File: config.mk
export PLATFORM = asap7
export DESIGN_NAME = pht_update_ctrl
export DESIGN_NICKNAME = d
export VERILOG_FILES = /design/src/rtl/pht_update_ctrl.sv
export SDC_FILE = /design/constraint.sdc
export NUM_CORES = 1
export LEC_CHECK = 0
export BUFFER_PORTS_ARGS = -buffer_cell BUFx2_ASAP7_75t_R
export CORE_MARGIN = 0.75
export CORE_UTILIZATION = 54
export CORNER = BC
export DETAILED_ROUTE_END_ITERATION = 12
export PLACE_DENSITY = 0.84
export RECOVER_POWER = 100
export SLEW_MARGIN = 10
export SYNTH_ARGS = -nofsm -noshare
export SYNTH_HDL_FRONTEND = slang
export SYNTH_SLANG_ARGS = --single-unit
File: constraint.sdc
# times in ps, capacitances in fF
create_clock -name CLK -period 280 [get_ports CLK]
set_clock_uncertainty 20 [all_clocks]
set_input_delay 14 -clock CLK [delete_from_list [all_inputs] [get_ports CLK]]
set_output_delay 14 -clock CLK [all_outputs]
set_load 1 [all_outputs]
File: src/rtl/pht_update_ctrl.sv
// pht_update_ctrl
//   Write-side controller for the 2-bit pattern history table RAM.
//   After reset or a reinit pulse it sweeps every entry to INIT_VAL, then
//   arbitrates saturating-counter updates from two resolution lanes onto the
//   single RAM write port through a registered read-modify-write pipeline.
//
// Ports
//   CLK, RST                      clock, synchronous active-high reset
//   reinit                        pulse: restart the init sweep
//   req{0,1}_valid/_idx/_taken    update request lanes
//   req{0,1}_ready                lane accepted when valid & ready
//   init_done                     sweep complete, updates accepted
//   ram_ar / ram_q                read address (A2) / async read data (Q2)
//   ram_wen, ram_cen              write enable (CEN mirrors WEN)
//   ram_aw, ram_di                write address / write data
module pht_update_ctrl #(
  parameter int unsigned IDX_W    = 5,
  parameter logic [1:0]  INIT_VAL = 2'b01
) (
  input  logic             CLK,
  input  logic             RST,
  input  logic             reinit,
  input  logic             req0_valid,
  input  logic [IDX_W-1:0] req0_idx,
  input  logic             req0_taken,
  output logic             req0_ready,
  input  logic             req1_valid,
  input  logic [IDX_W-1:0] req1_idx,
  input  logic             req1_taken,
  output logic             req1_ready,
  output logic             init_done,
  output logic [IDX_W-1:0] ram_ar,
  input  logic [1:0]       ram_q,
  output logic             ram_wen,
  output logic             ram_cen,
  output logic [IDX_W-1:0] ram_aw,
  output logic [1:0]       ram_di
);

  typedef enum logic {S_INIT, S_RUN} state_t;

  state_t           state, state_nx;
  logic [IDX_W-1:0] sc, sc_nx;
  logic             rr, rr_nx;
  logic             s1_valid, s1_valid_nx;
  logic [IDX_W-1:0] s1_idx, s1_idx_nx;
  logic             s1_taken, s1_taken_nx;
  logic [1:0]       s1_cnt, s1_cnt_nx;

  logic             grant0, grant1;
  logic [IDX_W-1:0] sel_idx;
  logic             sel_taken;
  logic [1:0]       w_di;
  logic [1:0]       cnt_in;

  always_ff @(posedge CLK) begin
    if (RST) begin
      state    <= S_INIT;
      sc       <= '0;
      rr       <= 1'b0;
      s1_valid <= 1'b0;
      s1_idx   <= '0;
      s1_taken <= 1'b0;
      s1_cnt   <= '0;
    end else begin
      state    <= state_nx;
      sc       <= sc_nx;
      rr       <= rr_nx;
      s1_valid <= s1_valid_nx;
      s1_idx   <= s1_idx_nx;
      s1_taken <= s1_taken_nx;
      s1_cnt   <= s1_cnt_nx;
    end
  end

  // Round-robin only matters when both lanes contend.
  assign grant0    = req0_valid & (~req1_valid | ~rr);
  assign grant1    = req1_valid & (~req0_valid |  rr);
  assign sel_idx   = grant1 ? req1_idx   : req0_idx;
  assign sel_taken = grant1 ? req1_taken : req0_taken;

  // Saturating 2-bit counter update for the entry in stage W.
  always_comb begin
    w_di = s1_cnt;
    if (s1_taken) begin
      if (s1_cnt != 2'b11) w_di = s1_cnt + 2'b01;
    end else begin
      if (s1_cnt != 2'b00) w_di = s1_cnt - 2'b01;
    end
  end

  // Stage W writes the RAM at this edge, so ram_q is stale for that index.
  assign cnt_in = (s1_valid && (s1_idx == sel_idx)) ? w_di : ram_q;

  always_comb begin
    state_nx    = state;
    sc_nx       = sc;
    rr_nx       = rr;
    s1_valid_nx = 1'b0;
    s1_idx_nx   = s1_idx;
    s1_taken_nx = s1_taken;
    s1_cnt_nx   = s1_cnt;
    case (state)
      S_INIT: begin
        sc_nx = sc + 1'b1;
        if (sc == '1) state_nx = S_RUN;
        if (reinit) begin
          sc_nx    = '0;
          state_nx = S_INIT;
        end
      end
      default: begin
        if (reinit) begin
          state_nx = S_INIT;
          sc_nx    = '0;
        end else if (grant0 | grant1) begin
          s1_valid_nx = 1'b1;
          s1_idx_nx   = sel_idx;
          s1_taken_nx = sel_taken;
          s1_cnt_nx   = cnt_in;
          if (req0_valid & req1_valid) rr_nx = ~rr;
        end
      end
    endcase
  end

  // Outputs are forced to their reset values combinationally while RST is high.
  always_comb begin
    ram_wen    = 1'b0;
    ram_aw     = '0;
    ram_di     = INIT_VAL;
    ram_ar     = '0;
    req0_ready = 1'b0;
    req1_ready = 1'b0;
    init_done  = 1'b0;
    if (!RST) begin
      ram_ar    = sel_idx;
      init_done = (state == S_RUN);
      if (state == S_RUN) begin
        req0_ready = ~reinit & grant0;
        req1_ready = ~reinit & grant1;
      end
      if (state == S_INIT) begin
        ram_wen = 1'b1;
        ram_aw  = sc;
        ram_di  = INIT_VAL;
      end else if (s1_valid) begin
        ram_wen = 1'b1;
        ram_aw  = s1_idx;
        ram_di  = w_di;
      end
    end
  end

  assign ram_cen = ram_wen;

endmodule

; ---- Yosys cells after proc, flatten, opt, wreduce, memory -nomap -nowiden
; Cells that the tools add are included.
[op_classes]
addsub = 3
n_eq_ne = 4
muxes = 29
n_bitwise = 13
n_reduce_logical = 5
[ops]
columns = operator, count
row1 = $mux W5, 8
row2 = $mux W1, 14
row3 = $mux W2, 7
row4 = $add A5 B1 Y5 const B, 1
row5 = $and A1 B1 Y1, 5
row6 = $eq A5 B5 Y1, 1
row7 = $eq A5 B5 Y1 const B, 1
row8 = $not A1 Y1, 5
row9 = $ne A2 B2 Y1 const B, 2
row10 = $reduce_and A4 Y1, 1
row11 = $or A1 B1 Y1, 3
row12 = $reduce_and A3 Y1, 1
row13 = $reduce_or A3 Y1, 1
row14 = $add A2 B1 Y2 const B, 1
row15 = $reduce_bool A2 Y1, 1
row16 = $sub A2 B1 Y2 const B, 1
row17 = $logic_and A1 B1 Y1, 1
[word_totals]
reg_bits = 16
inputBits = 19
output_inout_bits = 17
elab_cells = 61

; ---- Longest topological paths before layout
; Gate-level depths: netlist of run 1.
[logic_depth]
ltp_word = 7
mapped_depth = 8
mapped_depth_nobuf = 6

; ---- Worst setup path before layout of run 1
; No wires, ideal clock.
[synth_timing]
path_kind = register to register
start = register rr
end = register s1_cnt[0]
setup_ps = 15.4
arrival_time_ps = 195.5
required_ps = 244.6
setup_slack_ps = 49.1
stages_incl_launch_ff = 8
path_buffers = 1
period_less_slack_ps = 230.9
path_cell_list = DFFHQNx1 > NAND2x2 > BUFx6f > AND4x1 > OR4x1 > AND5x2 > OR3x2 > AND5x2
[synth_via]
elab_chain_len = 6
word_cells_on_any_way = 11
classes_between = eq/ne (1) / mux (2) / bitwise (6) / reduce/logical (2)
[synth_rtl]
columns = element, line_no
row1 = from (decl), 44  ; logic rr, rr_nx;
row2 = from (signal assigned), 68  ; rr <= rr_nx;
row3 = $or A1 B1 Y1, 78  ; assign grant1 = req1_valid & (~req0_valid | rr);
row4 = $and A1 B1 Y1, 78
row5 = $mux W5, 79  ; assign sel_idx = grant1 ? req1_idx : req0_idx;
row6 = $eq A5 B5 Y1, 93  ; assign cnt_in = (s1_valid && (s1_idx == sel_idx)) ? w_di : ram_q;
row7 = $logic_and A1 B1 Y1, 93
row8 = $mux W2, 93
row9 = to (signal assigned), 72  ; s1_cnt <= s1_cnt_nx;
row10 = to (decl), 48  ; logic [1:0] s1_cnt, s1_cnt_nx;
; Parallel ways exist; a longest one is shown, timed or not.
; A chain may end at the register's enable or synchronous reset.

; ---- Final worst setup path of run 1
[layout_timing]
start = register rr
end = register s1_cnt[1]
; The elaborated chain is that of the path after synthesis.

==> impl_metrics.tcl, run 1 <==
set metrics [dict create \
    status "complete, no violations" \
    power_w 0.000167 \
    worstPathMaxFanout 12 \
    holdBufCountCts 6 \
    globalplace.congestion 0.494 \
    synth-seq-area-share 0.255 \
    dr.pass1.iters 3 \
    htree_levels 1 \
    criticalPathCategory "flop to flop" \
    worst_pin_slew_ps 79.1 \
    drc 0 \
    fin_area_um2 21.8 \
    vias 1568 \
    synth_nets 172 \
    grt_max_degree 17 \
    dieArea_um2 53.5 \
    cts_buffers 3 \
    viasPerCell 6.76 \
    drive_gt1_frac 0.468 \
    cp-start-kind "flop" \
    path_buf_inv 0 \
    hold_viol_final 0 \
    num_antenna_cells 0 \
    fillers 189 \
    syn_avg_cell_area_um2 0.119 \
    drt_iter0_markers 36 \
    setup_viol 0 \
    ys_types 29 \
    cts_tree "done" \
    port_buffers 35 \
    ir_drop_mv 4.68 \
    clockBufferDepth 2 \
    critPathTopFamily "simple AND/OR/NAND/NOR gates" \
    period_minus_slack_ps 248 \
    drv_slew 0 \
    wire_per_inst_um 1.64 \
    dp_hpwl_um 296 \
    final_nets 211 \
    worstPathArrival_ps 254 \
    clk_latency_ps 32 \
    ant_nets 0 \
    cts_sinks 16 \
    end_kind "flop" \
    p_leak_nw 13.6 \
    pin_count 36 \
    critPathMaxStageDelay_ps 52 \
    post_cts_resized 0 \
    grt_pass1_wl_um 633 \
    drv_cap 0 \
    rsz0062_at_grt "false" \
    cp.required_ps 286 \
    grt_pass1_vias 1529 \
    grtUsageTotal 0.0937 \
    die_height_um 7.32 \
    max_freq_ghz 4.03 \
    cts_setup_buffers 0 \
    crit_chain "NAND2x1, AND3x1, OR3x1, AND5x1, OR3x2, AND5x2" \
    post-route-period-util 0.887 \
    placed_area_um2 21.3 \
    die_w_um 7.32 \
    yosysWarnings 1 \
    synth_seq_cells 16 \
    wl_um 380 \
    path_clk_slew_ps 20 \
    cts_root_buffer "BUFx2" \
    slew_headroom 0.753 \
    syn-instance-count 153 \
    synthToLayoutAreaGrowth_pct 19.2 \
    netlist_area_um2 18.3 \
    hold_path_class "primary input to flop" \
    std_cell_rows 21 \
    overflow 0 \
    setup_tns_ps 0 \
    start_util 0.558 \
    core_area_um2 32.8 \
    power_density_mw_per_mm2 7650 \
    worst_path_max_delay_cell "DFFHQNx1" \
]
cell usage after synthesis, drive strengths merged:
master  instances  share of area
AND3            8          0.038
DFFHQN         16           0.26
OR5             1         0.0064
AO21            5          0.024
OA21            9          0.050
AOI21           1         0.0064
OR2             3          0.014
OR3            10          0.049
AOI211          1         0.0096
INV            18          0.043
XOR2            2          0.018
NAND2          10          0.051
OAI21           4          0.026
OAI22           3          0.024
AND5            3          0.048
AND4            6          0.034
NOR2           10          0.048
NAND3           2          0.018
OA211          13          0.083
OR4             7          0.039
XNOR2           1         0.0088
BUF             9          0.046
MAJ             2          0.014
AND2            9          0.046
metrics by stage:
| stage | worst slack [ps] | std cells | utilization | hold WS [ps] |
|---|---|---|---|---|
| after floorplan | 49.1 | 153 | - | -10.2 |
| after global placement | 50.4 | 222 | 0.650 | 7.33 |
| after detailed placement | 46.8 | 222 | 0.650 | 7.78 |
| after CTS | 51.4 | 231 | 0.670 | 0.270 |
| after global routing | 26.3 | 232 | 0.664 | 0.385 |
| final | 31.7 | 232 | 0.664 | 1.20 |
flip-flops by register name, indices dropped and copies added (netlist names):
| name | flops |
|---|---|
| s1_valid | 1 |
| s1_cnt | 2 |
| s1_taken | 1 |
| s1_idx | 5 |
| sc | 5 |
| state | 1 |
| rr | 1 |
logic make-up after synthesis:
family,after synthesis,synth area share
adder cells (fa/ha/maj),2,0.0144
flip-flops,16,0.255
XOR/XNOR,3,0.0263
AND/OR/NAND/NOR,69,0.392
AO/OA/AOI/OAI,36,0.223
buffers and inverters,27,0.0894
tightest hold or removal path, stage by stage:
cell,delay [ps]
BUFx2,11
OR3x1,19
AND5x2,22
where the power goes:
part	internal (W)	leakage (nW)	total, W	switching [W]
Clock	0.0000147	0.130	0.0000422	0.0000276
Combinational	0.0000181	10.9	0.0000374	0.0000193
Sequential	0.0000861	2.64	0.0000869	0.000000809
layer usage:
layer  vias to the layer above  routed length (um)  track usage
M5                           0                  12       0.0232
M6                           0                   0            0
M4                          19                  36       0.0270
M2                         827                 136        0.192
M1                         619                   -            -
M3                         103                 195        0.211
M7                           -                   0            0
final cells by class:
cell class	count	area, um^2	share of cell area
tap	42	1.22	0.0563
sequential	16	4.67	0.214
inverter	18	0.787	0.0362
clock buffer	3	0.219	0.0100
multi-input combinational	110	11.7	0.539
timing repair buffer	43	3.13	0.144
path summary, 6_finish.rpt:
kind | from | endpoint | slack (ps) | cells past startpoint
worst max-delay path | rr$_SDFFE_PP0P_ | s1_cnt[1]$_SDFFE_PP0P_ | 32 | 6
worst min-delay path | ram_q[1] | s1_cnt[1]$_SDFFE_PP0P_ | 1 | 3
worst max register to register | rr$_SDFFE_PP0P_ | s1_cnt[1]$_SDFFE_PP0P_ | 32 | 6
worst min register to register | sc[0]$_SDFFE_PP0P_ | sc[0]$_SDFFE_PP0P_ | 32 | 2
cells in the final DEF (no fill, tap or decap), drive strengths merged, types with 4 or more instances in the layout:
cell type  count
OR4            7
NOR2          10
AND2           9
OA211         13
OAI21          4
OA21           9
AND4           6
NAND2         10
AO21           5
OR3           10
AND3           8
BUF           46
DFFHQN        16
INV           18
Power figures use the tool's default switching activity.
==> run 2: changes to the inputs <==
--- a/config.mk
+++ b/config.mk
@@ -12,6 +12,7 @@
 export DETAILED_ROUTE_END_ITERATION = 12
 export PLACE_DENSITY = 0.84
 export RECOVER_POWER = 100
+export REMOVE_ABC_BUFFERS = 1
 export SLEW_MARGIN = 10
 export SYNTH_ARGS = -nofsm -noshare
 export SYNTH_HDL_FRONTEND = slang
==> run 2 against run 1 <==
- global-route usage fell by 0.10 points
- clock power rose by 25%
- final cell count increased by 0.43%
- worst hold slack hardly changed
- non-clock buffer count did not move
- routed wire length shrank 1.1%
- critical path type unchanged
- sequential share of layout area decreased by 0.11 points
- fmax decreased by 0.44%
==> impl_metrics.tcl, run 2 (same netlist as run 1, synthesis figures left out) <==
set metrics [dict create \
    grt_pass1_wl_um 623 \
    core_area_um2 32.8 \
    cts_buffers 3 \
    switching_share 0.281 \
    cts_root_buffer "BUFx2" \
    cp.required_ps 287 \
    drc 0 \
    setup_viol 0 \
    p_sw_w 0.0000498 \
    route.m4.wl_um 44 \
    max_freq_ghz 4.01 \
    p_leak_nw 13.7 \
    clk_latency_ps 33 \
    slew_headroom 0.751 \
    power_density_mw_per_mm2 8090 \
    wl_m2_um 134 \
    cts_sinks 16 \
    globalplace.congestion 0.493 \
    worstPathMaxFanout 12 \
    hold_path_depth 4 \
    critPathTopFamily "simple AND/OR/NAND/NOR gates" \
    min_from "req1_taken" \
    synthToLayoutAreaGrowth_pct 19.8 \
    hold_end "s1_taken$_SDFFE_PP0P_" \
    dp_hpwl_um 284 \
    rsz0062_at_grt "false" \
    whs_ps 1.21 \
    power.share.clock 0.299 \
    layout_commonest_cell "BUFx2" \
    cp-start-kind "flop" \
    path_clk_slew_ps 23 \
    wire_per_inst_um 1.61 \
    dr.pass1.iters 4 \
    grt_pass1_vias 1459 \
    vias 1572 \
    final_nets 211 \
    criticalPathCategory "flop to flop" \
    viasPerCell 6.75 \
    dr_wl_m3_um 186 \
    worstPathArrival_ps 257 \
    post_cts_resized 0 \
    grt_max_degree 17 \
    port_buffers 35 \
    pin_count 36 \
    dieArea_um2 53.5 \
    end_kind "flop" \
    final_cell_mix "BUFx2 (46), INVx1 (18), DFFHQNx1 (16)" \
    drv_slew 0 \
    overflow 0 \
    worst_path_max_delay_cell "DFFHQNx1" \
    die_w_um 7.32 \
    r2r_cells 6 \
    status "complete, no violations" \
    ant_nets 0 \
    path_buf_inv 0 \
    htree_levels 1 \
    hold_viol_final 0 \
    post-route-period-util 0.891 \
    die_height_um 7.32 \
    worst_pin_slew_ps 79.8 \
    drive_gt1_frac 0.471 \
    cts_tree "done" \
    r2r_setup_slack_ps 31 \
    fillers 182 \
    period_minus_slack_ps 249 \
    grtUsageTotal 0.0927 \
    drv_cap 0 \
    pwr-share-comb 0.210 \
    internal-power_w 0.000127 \
    setup_tns_ps 0 \
    pwr-share-seq 0.490 \
    num_antenna_cells 0 \
    hold_path_class "primary input to flop" \
    routed.top_layer "M5" \
    rr_endpoint "s1_cnt[0]$_SDFFE_PP0P_" \
    ir_drop_mv 5.25 \
    cts_setup_buffers 0 \
    wl_um 376 \
    drt_iter0_markers 48 \
    timing.rr.start "rr$_SDFFE_PP0P_" \
    critPathMaxStageDelay_ps 52 \
    clockBufferDepth 2 \
    largest_registers "s1_idx: 5 flops, sc: 5 flops, s1_cnt: 2 flops" \
    start_util 0.558 \
    crit_chain "NAND2x1, AND3x1, OR3x1, AND5x1, OR3x2, AND5x2" \
    std_cell_rows 21 \
]
## run 2: what timing repair did
action | 4_1_cts | 5_1_grt
endpoints found under the hold margin | 9 | 0
hold buffers | 7 | 0
endpoints found under the setup margin | 0 | 0
## run 2: power by group through the flow
stage                     registers (W)  clock network, W   logic, W
final                         0.0000868         0.0000529  0.0000373
after global routing          0.0000869         0.0000567  0.0000390
after CTS                     0.0000868         0.0000538  0.0000378
after detailed placement      0.0000904                 0  0.0000358
after global placement        0.0000904                 0  0.0000352
after floorplan               0.0000903                 0  0.0000210
## run 2: metrics by stage
step	cells	setup WS, ps	utilization	total power (W)	area, um^2
floorplan	144	51.5	-	0.000111	17.4
global placement	222	50.9	0.650	0.000126	21.3
detailed placement	222	47.6	0.650	0.000126	21.3
CTS	233	51.1	0.676	0.000178	22.1
global route	233	25.2	0.668	0.000183	21.9
finish	233	30.6	0.668	0.000177	21.9
## run 2: worst max path at each step
stage | from | end | slack [ps] | depth (start not counted)
final | rr$_SDFFE_PP0P_ | s1_cnt[0]$_SDFFE_PP0P_ | 31 | 6
after global routing | rr$_SDFFE_PP0P_ | s1_cnt[0]$_SDFFE_PP0P_ | 25 | 6
after CTS | rr$_SDFFE_PP0P_ | s1_cnt[0]$_SDFFE_PP0P_ | 51 | 6
after detailed placement | rr$_SDFFE_PP0P_ | s1_cnt[1]$_SDFFE_PP0P_ | 48 | 6
after global placement | rr$_SDFFE_PP0P_ | s1_cnt[1]$_SDFFE_PP0P_ | 51 | 6
after floorplan | state$_SDFF_PP0_ | sc[4]$_SDFFE_PP0P_ | 51 | 5
## run 2: area by class of cell
class	instances	area, um^2	area share
Multi-Input combinational cell	110	11.7	0.536
Sequential cell	16	4.67	0.213
Timing Repair Buffer	43	3.13	0.143
Tap cell	42	1.22	0.0560
Inverter	18	0.787	0.0360
Clock buffer	4	0.335	0.0153
## run 2: tightest hold or removal path, delay by kind of cell
family / cells / cell delay [ps]
AO/OA/AOI/OAI: 2 / 32
buffers and inverters: 1 / 10
AND/OR/NAND/NOR: 1 / 10
## run 2: layer usage
metal  vias to the layer above  track usage
M1                         620            -
M6                           0            0
M2                         821        0.209
M7                           -            0
M5                           0       0.0267
M4                          16       0.0311
M3                         115        0.186
==> run 3: changes to the inputs <==
--- a/config.mk
+++ b/config.mk
@@ -7,12 +7,12 @@
 export LEC_CHECK = 0
 export BUFFER_PORTS_ARGS = -buffer_cell BUFx2_ASAP7_75t_R
 export CORE_MARGIN = 0.75
-export CORE_UTILIZATION = 54
+export CORE_UTILIZATION = 55
 export CORNER = BC
+export CTS_BUF_LIST = BUFx8_ASAP7_75t_R
 export DETAILED_ROUTE_END_ITERATION = 12
-export PLACE_DENSITY = 0.84
+export PLACE_DENSITY = 0.86
 export RECOVER_POWER = 100
-export REMOVE_ABC_BUFFERS = 1
 export SLEW_MARGIN = 10
 export SYNTH_ARGS = -nofsm -noshare
 export SYNTH_HDL_FRONTEND = slang
==> run 3 against run 2 <==
- die area shrank 1.4%
- critical path type unchanged
- flip-flop and latch count is the same
- largest power group unchanged
- via count decreased by 1.8%
- register-to-register slack barely moved
- critical endpoint unchanged
==> impl_metrics.tcl, run 3 (same netlist as run 1, synthesis figures left out) <==
set metrics [dict create \
    power.share.clock 0.382 \
    grt_pass1_vias 1454 \
    slew_headroom 0.759 \
    hold_path_class "primary input to flop" \
    dr.pass1.iters 4 \
    grt_pass1_wl_um 597 \
    worst_path_max_delay_cell "DFFHQNx1" \
    viasPerCell 6.71 \
    min_from "reinit" \
    power_density_mw_per_mm2 9160 \
    pwr-share-seq 0.438 \
    multiInputGateArea_um2 11.7 \
    cts_root_buffer "BUFx8" \
    cts_tree "done" \
    ir_drop_mv 5.87 \
    hold_path_depth 4 \
    port_buffers 35 \
    num_antenna_cells 0 \
    fin_area_um2 21.9 \
    htree_levels 1 \
    criticalPathCategory "flop to flop" \
    p_leak_nw 13.9 \
    end_kind "flop" \
    pin_count 36 \
    wl_um 367 \
    max_freq_ghz 4.01 \
    regArea_um2 4.67 \
    drive_gt1_frac 0.463 \
    period_minus_slack_ps 249 \
    cts_buffers 3 \
    synthToLayoutAreaGrowth_pct 20.0 \
    finalWorstSetupSlack_ps 30.8 \
    drv_cap 0 \
    largest_registers "s1_idx: 5 flops, sc: 5 flops, s1_cnt: 2 flops" \
    r2r_cells 6 \
    wire_per_inst_um 1.60 \
    timing.rr.start "rr$_SDFFE_PP0P_" \
    worstPathArrival_ps 255 \
    start_util 0.563 \
    fillers 169 \
    grtUsageTotal 0.0896 \
    drt_iter0_markers 14 \
    overflow 0 \
    post_cts_resized 0 \
    drc 0 \
    layout_commonest_cell "BUFx2" \
    hold_viol_final 0 \
    worstPathMaxFanout 12 \
    hold_end "sc[1]$_SDFFE_PP0P_" \
    rsz0062_at_grt "false" \
    placed_area_um2 21.3 \
    final_nets 209 \
    setup_tns_ps 0 \
    switching_share 0.237 \
    ant_nets 0 \
    die_height_um 7.26 \
    place_ws_ps 46.6 \
    r2r_setup_slack_ps 31 \
    rr_endpoint "s1_cnt[0]$_SDFFE_PP0P_" \
    die_w_um 7.26 \
    cp.required_ps 286 \
    drv_slew 0 \
    globalplace.congestion 0.495 \
    grt_max_degree 17 \
    critPathMaxStageDelay_ps 50 \
    worst_pin_slew_ps 77.2 \
    status "complete, no violations" \
    vias 1543 \
    dp_hpwl_um 285 \
    clk_latency_ps 33 \
    clockBufferDepth 2 \
    pwr-share-comb 0.180 \
    cts_sinks 16 \
    internal-power_w 0.000153 \
    crit_chain "NAND2x1, AND3x1, OR3x1, AND5x1, OR3x2, AND5x2" \
    p_sw_w 0.0000475 \
    cp-start-kind "flop" \
    post-route-period-util 0.890 \
    path_clk_slew_ps 10 \
    dieArea_um2 52.8 \
    setup_viol 0 \
    std_cell_rows 21 \
    cts_setup_buffers 0 \
    final_cell_mix "BUFx2 (41), INVx1 (18), DFFHQNx1 (16)" \
    core_area_um2 32.5 \
]
run 3: cell count changes in the layout (fill, tap and decap cells not counted), sizes merged:
| cell | delta |
|---|---|
| BUF | -3 |
run 3: worst max path at each step:
stage / from / end / slack (ps)
floorplan: rr$_SDFFE_PP0P_ / s1_cnt[0]$_SDFFE_PP0P_ / 49
global placement: rr$_SDFFE_PP0P_ / s1_cnt[0]$_SDFFE_PP0P_ / 50
detailed placement: req1_valid / s1_cnt[0]$_SDFFE_PP0P_ / 47
CTS: rr$_SDFFE_PP0P_ / s1_cnt[0]$_SDFFE_PP0P_ / 52
global route: rr$_SDFFE_PP0P_ / s1_cnt[0]$_SDFFE_PP0P_ / 24
finish: rr$_SDFFE_PP0P_ / s1_cnt[0]$_SDFFE_PP0P_ / 31
run 3: per-stage QoR:
step / cells / total power, W / utilization / hold WS [ps]
final: 230 / 0.000201 / 0.676 / 0.273
after global placement: 222 / 0.000126 / 0.656 / 7.07
after detailed placement: 222 / 0.000126 / 0.656 / 7.38
after floorplan: 153 / 0.000116 / - / -10.2
after CTS: 230 / 0.000202 / 0.683 / 0.453
after global routing: 230 / 0.000205 / 0.676 / 1.09
run 3: what timing repair did:
item                       4_1_cts  5_1_grt
hold endpoints to repair         7        0
setup endpoints to repair        0        0
hold buffers                     5        0
run 3: layout make-up:
| type | count | area share |
|---|---|---|
| flip-flops and latches | 16 | 0.213 |
| well taps | 42 | 0.0559 |
| multi-input cells | 110 | 0.535 |
| clock buffers | 3 | 0.0239 |
| inverters | 18 | 0.0359 |
| repair buffers | 41 | 0.136 |
run 3: critical path, delay by kind of cell, from the launching register on:
kind             cells  cell delay (ps)
AND/OR/NAND/NOR      6              170
flip-flops           1               50
run 3: power groups by stage:
| stage | registers [W] | logic (W) | clock network (W) |
|---|---|---|---|
| after floorplan | 0.0000903 | 0.0000259 | 0 |
| after global placement | 0.0000904 | 0.0000352 | 0 |
| after detailed placement | 0.0000904 | 0.0000357 | 0 |
| after CTS | 0.0000879 | 0.0000370 | 0.0000774 |
| after global routing | 0.0000880 | 0.0000379 | 0.0000791 |
| final | 0.0000879 | 0.0000362 | 0.0000767 |
run 3: per-layer routing:
layer  up-vias  track usage  routed length, um
M1         615            -                  -
M6           0            0                  0
M5           0       0.0234                 14
M4          21       0.0286                 36
M2         799        0.191                131
M7           -            0                  0
M3         108        0.191                184
